<file path="config.mk">
export PLATFORM = asap7
export DESIGN_NAME = secuenciador_salto
export DESIGN_NICKNAME = d
export VERILOG_FILES = /design/src/rtl/secuenciador_salto.sv
export SDC_FILE = /design/constraint.sdc
export NUM_CORES = 1
export LEC_CHECK = 0
export ABC_AREA = 1
export BUFFER_PORTS_ARGS = -buffer_cell BUFx2_ASAP7_75t_R
export CAP_MARGIN = 5
export CORE_MARGIN = 1.5
export CORE_UTILIZATION = 31
export CORNER = BC
export CTS_BUF_LIST = BUFx4_ASAP7_75t_R BUFx8_ASAP7_75t_R BUFx16f_ASAP7_75t_R
export DETAILED_ROUTE_END_ITERATION = 7
export PLACE_DENSITY = 0.57
export SLEW_MARGIN = 20
export SYNTH_ARGS = -nofsm -noshare
export SYNTH_HDL_FRONTEND = slang
export SYNTH_SLANG_ARGS = --single-unit
</file>
<file path="constraint.sdc">
# times in ps, capacitances in fF
create_clock -name CLK -period 190 [get_ports CLK]
set_input_delay 9.5 -clock CLK [delete_from_list [all_inputs] [get_ports CLK]]
set_output_delay 9.5 -clock CLK [all_outputs]
set_load 1 [all_outputs]
</file>
<file path="src/rtl/secuenciador_salto.sv">
// -----------------------------------------------------------------------------
// secuenciador_salto
//
// Branch and sequencing controller for the program counter. Every instruction
// walks through FETCH -> DECODE -> EVAL -> UPDATE. The jump decision is taken
// at the end of EVAL (FLAGS sampled there) and presented to the PC during
// UPDATE, which the PC captures on the falling edge.
//
// Optional feature: define SECUENCIADOR_CALL_STACK_EN to build a STACK_DEPTH x
// 11-bit return-address LIFO for CALL/RET. Without it CALL acts as B, RET acts
// as a sequential opcode and STACK_ERR is tied low.
//
// Ports:
//   CLK        in   clock, rising edge
//   RESET_N    in   asynchronous active-low reset
//   RUN        in   level; starts sequencing, falling lets the current
//                   instruction finish before returning to IDLE
//   OPCODE     in   [4:0]  opcode, sampled at the end of DECODE
//   COND       in   [3:0]  branch condition, sampled at the end of DECODE
//   TARGET     in   [10:0] jump target, sampled at the end of DECODE
//   PC_IN      in   [10:0] current PC, sampled at the end of DECODE
//   FLAGS      in   [3:0]  {Z, N, C, OV}, sampled at the end of EVAL
//   WPC        out  PC write-enable, one cycle per executed instruction
//   ALU_JMP    out  taken conditional branch (only while WPC=1)
//   UC_JMP     out  taken unconditional jump (only while WPC=1)
//   DOUT       out  [10:0] jump target (0 unless a jump is taken)
//   BUSY       out  high in every state except IDLE and HALT
//   HALTED     out  high in HALT
//   STACK_ERR  out  sticky stack overflow/underflow flag
//   state_dbg  out  [2:0] current FSM state encoding, for observation only
//
// Interface protocol: there is no valid/ready handshake. RUN is a level; the
// instruction fields only need to be stable across the edge that leaves
// DECODE, and FLAGS across the edge that leaves EVAL.
// -----------------------------------------------------------------------------
module secuenciador_salto #(
    parameter int STACK_DEPTH = 4
) (
    input  logic        CLK,
    input  logic        RESET_N,
    input  logic        RUN,
    input  logic [4:0]  OPCODE,
    input  logic [3:0]  COND,
    input  logic [10:0] TARGET,
    input  logic [10:0] PC_IN,
    input  logic [3:0]  FLAGS,
    output logic        WPC,
    output logic        ALU_JMP,
    output logic        UC_JMP,
    output logic [10:0] DOUT,
    output logic        BUSY,
    output logic        HALTED,
    output logic        STACK_ERR,
    output logic [2:0]  state_dbg
);

    localparam logic [4:0] OP_B     = 5'h10;
    localparam logic [4:0] OP_BCOND = 5'h11;
    localparam logic [4:0] OP_CALL  = 5'h12;
    localparam logic [4:0] OP_RET   = 5'h13;
    localparam logic [4:0] OP_HALT  = 5'h1F;

    typedef enum logic [2:0] {
        S_IDLE   = 3'd0,
        S_FETCH  = 3'd1,
        S_DECODE = 3'd2,
        S_EVAL   = 3'd3,
        S_UPDATE = 3'd4,
        S_HALT   = 3'd5
    } state_t;

    // Elaboration-time guard on the stack depth range.
    if (STACK_DEPTH < 2 || STACK_DEPTH > 8) begin : g_depth_check
        $error("secuenciador_salto: STACK_DEPTH must be in 2..8");
    end

    state_t      state;
    logic [4:0]  op_q;
    logic [3:0]  cond_q;
    logic [10:0] target_q;

    logic        z_f, n_f, c_f, ov_f;
    logic        cond_taken;
    logic        dec_alu;
    logic        dec_uc;
    logic [10:0] dec_dout;

    assign {z_f, n_f, c_f, ov_f} = FLAGS;
    assign state_dbg = state;

`ifdef SECUENCIADOR_CALL_STACK_EN
    localparam int SP_W  = $clog2(STACK_DEPTH + 1);
    localparam int IDX_W = $clog2(STACK_DEPTH);

    logic [10:0]     stack_mem [STACK_DEPTH];
    logic [SP_W-1:0] sp;            // number of valid entries
    logic [10:0]     pc_q;
    logic            push_q;
    logic            pop_q;
    logic            stack_full;
    logic            stack_empty;
    logic [10:0]     stack_top;
    logic            dec_push;
    logic            dec_pop;
    logic            dec_err;

    assign stack_full  = (sp == SP_W'(STACK_DEPTH));
    assign stack_empty = (sp == '0);
    // Only read when the stack is non-empty, so the wrap at sp=0 is harmless.
    assign stack_top   = stack_mem[IDX_W'(sp - 1'b1)];
`else
    logic unused_pc;
    assign unused_pc = ^PC_IN;
    assign STACK_ERR = 1'b0;
`endif

    // Condition evaluation uses the live FLAGS; it only matters on the edge
    // that leaves EVAL, which is where FLAGS is defined to be sampled.
    always_comb begin
        cond_taken = 1'b0;
        case (cond_q)
            4'd0:    cond_taken = z_f;
            4'd1:    cond_taken = ~z_f;
            4'd2:    cond_taken = n_f ^ ov_f;
            4'd3:    cond_taken = z_f | (n_f ^ ov_f);
            4'd4:    cond_taken = ~z_f & ~(n_f ^ ov_f);
            4'd5:    cond_taken = ~(n_f ^ ov_f);
            4'd6:    cond_taken = c_f;
            4'd7:    cond_taken = ~c_f;
            default: cond_taken = 1'b0;
        endcase
    end

    // Next-PC decision from the registered instruction fields.
    always_comb begin
        dec_alu  = 1'b0;
        dec_uc   = 1'b0;
        dec_dout = '0;
`ifdef SECUENCIADOR_CALL_STACK_EN
        dec_push = 1'b0;
        dec_pop  = 1'b0;
        dec_err  = 1'b0;
`endif
        case (op_q)
            OP_B: begin
                dec_uc   = 1'b1;
                dec_dout = target_q;
            end
            OP_BCOND: begin
                if (cond_taken) begin
                    dec_alu  = 1'b1;
                    dec_dout = target_q;
                end
            end
            OP_CALL: begin
                // The jump is taken even when the return address cannot be kept.
                dec_uc   = 1'b1;
                dec_dout = target_q;
`ifdef SECUENCIADOR_CALL_STACK_EN
                if (stack_full) dec_err  = 1'b1;
                else            dec_push = 1'b1;
`endif
            end
            OP_RET: begin
`ifdef SECUENCIADOR_CALL_STACK_EN
                // An empty-stack RET degrades to a sequential step.
                if (stack_empty) begin
                    dec_err = 1'b1;
                end else begin
                    dec_uc   = 1'b1;
                    dec_dout = stack_top;
                    dec_pop  = 1'b1;
                end
`endif
            end
            default: ;
        endcase
    end

    // Main FSM. Outputs are registered for the state being entered, so WPC and
    // the jump fields appear exactly for the UPDATE cycle.
    always_ff @(posedge CLK or negedge RESET_N) begin
        if (!RESET_N) begin
            state    <= S_IDLE;
            op_q     <= '0;
            cond_q   <= '0;
            target_q <= '0;
            WPC      <= 1'b0;
            ALU_JMP  <= 1'b0;
            UC_JMP   <= 1'b0;
            DOUT     <= '0;
            BUSY     <= 1'b0;
            HALTED   <= 1'b0;
        end else begin
            WPC     <= 1'b0;
            ALU_JMP <= 1'b0;
            UC_JMP  <= 1'b0;
            DOUT    <= '0;
            case (state)
                S_IDLE: begin
                    if (RUN) begin
                        state <= S_FETCH;
                        BUSY  <= 1'b1;
                    end
                end
                S_FETCH: begin
                    state <= S_DECODE;
                end
                S_DECODE: begin
                    op_q     <= OPCODE;
                    cond_q   <= COND;
                    target_q <= TARGET;
                    state    <= S_EVAL;
                end
                S_EVAL: begin
                    if (op_q == OP_HALT) begin
                        state  <= S_HALT;
                        BUSY   <= 1'b0;
                        HALTED <= 1'b1;
                    end else begin
                        state   <= S_UPDATE;
                        WPC     <= 1'b1;
                        ALU_JMP <= dec_alu;
                        UC_JMP  <= dec_uc;
                        DOUT    <= dec_dout;
                    end
                end
                S_UPDATE: begin
                    if (RUN) begin
                        state <= S_FETCH;
                    end else begin
                        state <= S_IDLE;
                        BUSY  <= 1'b0;
                    end
                end
                S_HALT: begin
                    state <= S_HALT;
                end
                default: begin
                    state  <= S_IDLE;
                    BUSY   <= 1'b0;
                    HALTED <= 1'b0;
                end
            endcase
        end
    end

`ifdef SECUENCIADOR_CALL_STACK_EN
    // Return-address stack. The push/pop decided in EVAL is committed while
    // UPDATE is presented, so the next instruction sees the new top.
    always_ff @(posedge CLK or negedge RESET_N) begin
        if (!RESET_N) begin
            sp        <= '0;
            pc_q      <= '0;
            push_q    <= 1'b0;
            pop_q     <= 1'b0;
            STACK_ERR <= 1'b0;
            for (int i = 0; i < STACK_DEPTH; i++) begin
                stack_mem[i] <= '0;
            end
        end else begin
            case (state)
                S_DECODE: begin
                    pc_q <= PC_IN;
                end
                S_EVAL: begin
                    push_q <= dec_push;
                    pop_q  <= dec_pop;
                    if (dec_err) STACK_ERR <= 1'b1;
                end
                S_UPDATE: begin
                    if (push_q) begin
                        // 11-bit add wraps 2047 to 0.
                        stack_mem[IDX_W'(sp)] <= pc_q + 11'd1;
                        sp <= sp + 1'b1;
                    end else if (pop_q) begin
                        sp <= sp - 1'b1;
                    end
                    push_q <= 1'b0;
                    pop_q  <= 1'b0;
                end
                default: ;
            endcase
        end
    end
`endif

endmodule

</file>
==> results of run 1 <==
[final cells by class]
type / instances / area (um2) / area share
inverters: 43 / 2.01 / 0.0522
clock buffers: 6 / 0.685 / 0.0178
clock inverters: 2 / 0.131 / 0.00341
flip-flops and latches: 39 / 14.8 / 0.384
repair buffers: 82 / 6.04 / 0.157
multi-input cells: 107 / 11.1 / 0.288
well taps: 70 / 2.04 / 0.0530
tie cells: 40 / 1.75 / 0.0454
[where the power goes]
part / internal, mW / leakage (nW) / switching (mW)
logic: 0.262 / 12.2 / 0.392
clock network: 0.0911 / 0.614 / 0.102
registers: 0.401 / 4.23 / 0.0743
[worst max-delay path: cells and delay by family, from the launching register on]
kind / cells / cell delay (ps)
AO/OA/AOI/OAI: 2 / 30
AND/OR/NAND/NOR: 2 / 34
flip-flops: 1 / 61
buffers and inverters: 2 / 37
[logic make-up after synthesis]
group	count (synthesis)	synth area share
compound gates	45	0.162
flops	39	0.511
simple gates	60	0.211
other cells	2	0.00302
xor+xnor	2	0.0111
buf+inv	52	0.102
[timing repair]
| action | 4_1_cts | 5_1_grt |
|---|---|---|
| resized for setup | 0 | 0 |
| hold endpoints to repair | 61 | 2 |
| hold buffers | 31 | 2 |
[sequential cells by signal, summed over array words and instances (netlist names)]
name	count
ALU_JMP	1
BUSY	1
DOUT	11
HALTED	1
UC_JMP	1
WPC	1
cond_q	4
op_q	5
state_dbg	3
target_q	11
[layer usage]
metal / part of all wire / global-route usage
M7: 0 / 0
M6: 0 / 0
M5: 0.067 / 0.0226
M4: 0.11 / 0.0181
M3: 0.48 / 0.0829
M2: 0.35 / 0.0864
[how the worst max path moves through the flow]
stage | to
after global placement | DOUT[5]
after CTS | DOUT[3]
after global routing | DOUT[3]
after detailed placement | DOUT[3]
final | DOUT[5]
after floorplan | DOUT[0]
[cell usage after synthesis (all sizes together)]
cell,instances
OA21,1
TIELO,1
AND2,2
INV,43
NOR2,11
XNOR2,1
NOR3,1
NAND3,1
OAI21,6
NAND2,20
OR4,1
AND4,1
AOI221,1
AO21,22
TIEHI,1
AND3,21
AND5,1
AOI21,15
DFFASRHQN,39
OR3,1
BUF,9
XOR2,1
[per-stage QoR]
step	std cells	hold WS [ps]	util	cell area, um2
finish	389	-0.241	0.424	38.5
global route	389	0.351	0.424	38.5
CTS	387	0.0500	0.423	38.4
detailed placement	348	24.6	0.389	35.3
global placement	348	24.4	0.389	35.3
floorplan	238	-7.40	-	30.6
==> metrics.cfg, run 1 <==
[routing]
drtAntennaViolNets = 0
vias = 1982
wl_um = 521
drt-m2-wl_um = 181
route.detailed.drc = 0
drtPass1Iterations = 3
drtIter0Drc = 37
routedWlPerCell_um = 1.34
wl_m4_um = 55
wl_m3_um = 248
via_per_inst = 5.10

[place]
dp_slack_ps = 11.8
dp_hpwl_um = 415
numPortBuffers = 45
gp_congestion = 0.510

[floorplanning]
die_h_um = 12.7
start_util = 0.318
coreArea_um2 = 90.8
io_pins = 58
rows = 35
chipWidth_um = 12.7
dieArea_um2 = 160

[final_layout]
most-common-layout-cells = BUFx2, DFFASRHQNx1, TIEHIx1, INVx1, AO21x1
final_common_cell = BUFx2
diodes = 0
num-nets-final = 356
drive_gt1_frac = 0.342
nFillCells = 477
area_delta_synth_final_pct = 33.2

[sta]
setup_tns_ps = 0
final.setup.worst_slack_ps = 8.97
holdWs_ps = -0.241
period_minus_slack_ps = 181
finalSetupViolCount = 0
skew_ps = 2.04
rsz0062_at_grt = no
relSlewSlack = 0.610
post-route-period-util = 0.953
fmax_ghz = 5.52
tightest_slew_ps = 125
hold_violations = 1
drv_slew = 0

[grt]
grtUsageTotal = 0.0427
grt_max_degree = 40
first_global_vias = 1988
grt-ovfl-total = 0
grt_pass1_wl_um = 895

[min_path]
hold_path.class = in2async

[yosys]
syn-instance-count = 200
avgSynthCellArea_um2 = 0.145
synthTopCellsByArea = DFFASRHQNx1, AO21x1, AND3x1, AOI21x1, INVx1
yosys.cell_types.count = 30
ys_seq_elements = 39
yosys_warnings = 1
synth_top_cell_by_area = DFFASRHQNx1
synth_top_area_frac = 0.511
yosysSeqAreaShare = 0.511
syn_area_um2 = 28.9

[power]
p_per_area_nw_per_um2 = 34300
ir_drop_v = 0.00782
power_leakage_nw = 17.0
finalPower_mw = 1.32

[worst_setup_path]
crit_fanout = 12
rr_startpoint = state_dbg[0]
criticalPathCategory = reg2reg
rr_worst_depth = 6
critPathArrivalTime_ps = 209
cp.required_ps = 218
rrSetupSlack_ps = 9
critPathSlowestCell = DFFASRHQNx1
cp-start-kind = flop
r2r_end = DOUT[5]
endpoint_kind = flop
crit_path_max_incr_delay_ps = 61
crit_chain = INVx4, AND3x4, OAI21x1, INVx4, NAND2x1, AOI21x1
path_common_cell = INVx4
cp-startpoint = state_dbg[0]

[clocking]
clkTransAtPathRegs_ps = 17
root_buffer = BUFx4
cts_setup_buffers = 0
h-tree-depth = 2
insertion_delay_ps = 42
clockBufferDepth = 2
cts_buffers = 5
cts.sinks = 39
cts_tree = built

[job]
cap_violations = 0

[status]
violations = negative hold slack
status = finished, violations left

Note: power is estimated with default switching activity, not from simulation.
==> run 2, diff against run 1 <==
CORE_ASPECT_RATIO = 1.75   (was not set)
==> run 2 against run 1 <==
Compared with the run above: clock power decreased by 3%; the run now ends clean; critical path depth is the same; critical endpoint is now DOUT[10]; design area is 1.4% higher; non-clock buffer count decreased by 1; critical path type unchanged; routed wire length grew 4.2%; maximum frequency grew 1.1%; register-to-register slack improved by 2 ps; highest routed layer unchanged; first-iteration DRC count rose by 27%; worst hold slack better by 0.93 ps; utilization is 0.72 points higher; combinational power grew 1%.
==> metrics.cfg, run 2 (synthesis gave the netlist of run 1 again) <==
[final_layout]
multi_input_area_um2 = 11.1  ; unchanged
instances_no_fill = 409  ; +5.1%
largest_registers = DOUT (11), target_q (11), op_q (5)
most-common-layout-cells = BUFx2, DFFASRHQNx1, TIEHIx1, INVx1, AO21x1
fin_util = 0.431  ; +0.00716
final_common_cell = BUFx2
nFillCells = 528  ; +11%
area_delta_synth_final_pct = 35.0
drive_gt1_frac = 0.338  ; -0.00415
regArea_um2 = 14.8  ; unchanged
diodes = 0  ; unchanged
num-nets-final = 355  ; -0.28%

[sta]
holdWs_ps = 0.687  ; +0.928 ps
skew_ps = 1.86  ; -0.178 ps
setup_tns_ps = 0  ; unchanged
relSlewSlack = 0.608  ; -0.00168
rsz0062_at_grt = no
drv_slew = 0  ; unchanged
fmax_ghz = 5.58  ; +1.1%
tightest_slew_ps = 125  ; +0.537 ps
hold_violations = 0  ; -1
post-route-period-util = 0.942  ; -0.0104
finalSetupViolCount = 0  ; unchanged
period_minus_slack_ps = 179  ; -1.97 ps

[grt]
use_m4 = 0.0157  ; -0.00233
grt_use_m3 = 0.0981  ; +0.0151
grtUsageTotal = 0.0432  ; +0.000578
grt-ovfl-total = 0  ; unchanged
first_global_vias = 1960  ; -1.4%
grt_pass1_wl_um = 901  ; +0.67%
m2_usage = 0.0722  ; -0.0143
top_usage_layer = M3
grt_max_degree = 40  ; unchanged

[routing]
via_per_inst = 4.87  ; -4.5%
drtIter0Drc = 47  ; +27%
drtPass1Iterations = 3  ; unchanged
wl_um = 543  ; +4.2%
route.detailed.drc = 0  ; unchanged
routedWlPerCell_um = 1.33  ; -0.87%
vias = 1990  ; +0.40%
drtAntennaViolNets = 0  ; unchanged

[worst_setup_path]
path_common_cell = INVx4
crit_path_max_incr_delay_ps = 61  ; about the same
cp-startpoint = state_dbg[0]
rrSetupSlack_ps = 11  ; +2 ps
endpoint_kind = flop
crit_fanout = 12  ; unchanged
crit_chain = INVx4, AND3x4, OAI21x1, INVx4, NAND2x1, AOI21x1
cp_top_family = flip-flops
cp-start-kind = flop
criticalPathCategory = reg2reg
cp.required_ps = 218  ; about the same
cp_num_buf_inv = 2  ; unchanged
critPathArrivalTime_ps = 207  ; -2 ps
critPathSlowestCell = DFFASRHQNx1
rr_startpoint = state_dbg[0]

[floorplanning]
dieArea_um2 = 163  ; +1.4%
rows = 46  ; +31%
start_util = 0.319  ; +0.00102
chipWidth_um = 10.3  ; -19%
die_h_um = 15.8  ; +25%
coreArea_um2 = 90.5  ; -0.32%
io_pins = 58  ; unchanged

[power]
switching_share = 0.430  ; about the same
p_int_mw = 0.756  ; +0.24%
power_leakage_nw = 17.1  ; +0.49%
p_per_area_nw_per_um2 = 33900  ; -1.1%
p_switching_mw = 0.569  ; +0.21%
ir_drop_v = 0.00594  ; -24%
p_clk_frac = 0.141  ; -0.005
power_frac_seq = 0.360  ; about the same
comb_power_share = 0.499  ; +0.005

[clocking]
clkTransAtPathRegs_ps = 16  ; about the same
cts_buffers = 5  ; unchanged
cts.sinks = 39  ; unchanged
root_buffer = BUFx4
cts_resized = 0  ; unchanged
clockBufferDepth = 2  ; unchanged
insertion_delay_ps = 41  ; about the same
cts-hold-fix-buffers = 28  ; -9.7%
cts_setup_buffers = 0  ; unchanged
h-tree-depth = 2  ; unchanged
cts_tree = built

[place]
dp_hpwl_um = 423  ; +2.0%
numPortBuffers = 45  ; unchanged
dp_cells = 372  ; +6.9%
gp_congestion = 0.479  ; -6.2%

[status]
status = complete, no violations

[min_path]
hold_path.class = in2async

[job]
cap_violations = 0  ; unchanged

-- run 2: changes by cell type in the layout (fill, tap and decap cells not counted) --
cell	change
BUFx2	-3
INVx3	-1
BUFx3	+2
-- run 2: worst paths after layout --
check | cells past startpoint | to
worst max-delay path | 6 | DOUT[10]
worst min-delay path | 2 | WPC
worst max register to register | 6 | DOUT[10]
worst min register to register | 1 | HALTED
max in group asynchronous | 2 | target_q[4]
min in group CLK | 4 | target_q[8]
-- run 2: final cells by class --
cell class | count | share of cell area
clock buffers | 6 | 0.0175
clock inverters | 1 | 0.00149
inverters | 43 | 0.0515
multi-input cells | 107 | 0.284
flip-flops and latches | 39 | 0.378
well taps | 92 | 0.0687
tie cells | 40 | 0.0448
repair buffers | 81 | 0.153
-- run 2: stage by stage --
stage	setup WS (ps)	total power [mW]	cell area, um2
after global routing	3.21	1.38	39.1
after CTS	9.48	1.34	38.9
final	10.9	1.32	39.1
after floorplan	24.3	1.05	30.6
after global placement	13.4	1.13	36.1
after detailed placement	12.2	1.14	36.1
-- run 2: power by group through the flow --
stage	combinational, mW	clock (mW)	sequential (mW)
2_1_floorplan	0.575	0	0.477
3_3_place_gp	0.648	0	0.484
3_5_place_dp	0.651	0	0.485
4_1_cts	0.666	0.192	0.478
5_1_grt	0.699	0.200	0.482
6_report	0.661	0.187	0.477
-- run 2: metal layers --
| metal | routed length (um) | part of all wire | up-vias |
|---|---|---|---|
| M5 | 38 | 0.070 | 0 |
| M3 | 304 | 0.56 | 81 |
| M4 | 39 | 0.072 | 28 |
| M7 | 0 | 0 | - |
| M1 | - | - | 816 |
| M6 | 0 | 0 | 0 |
| M2 | 160 | 0.29 | 1065 |
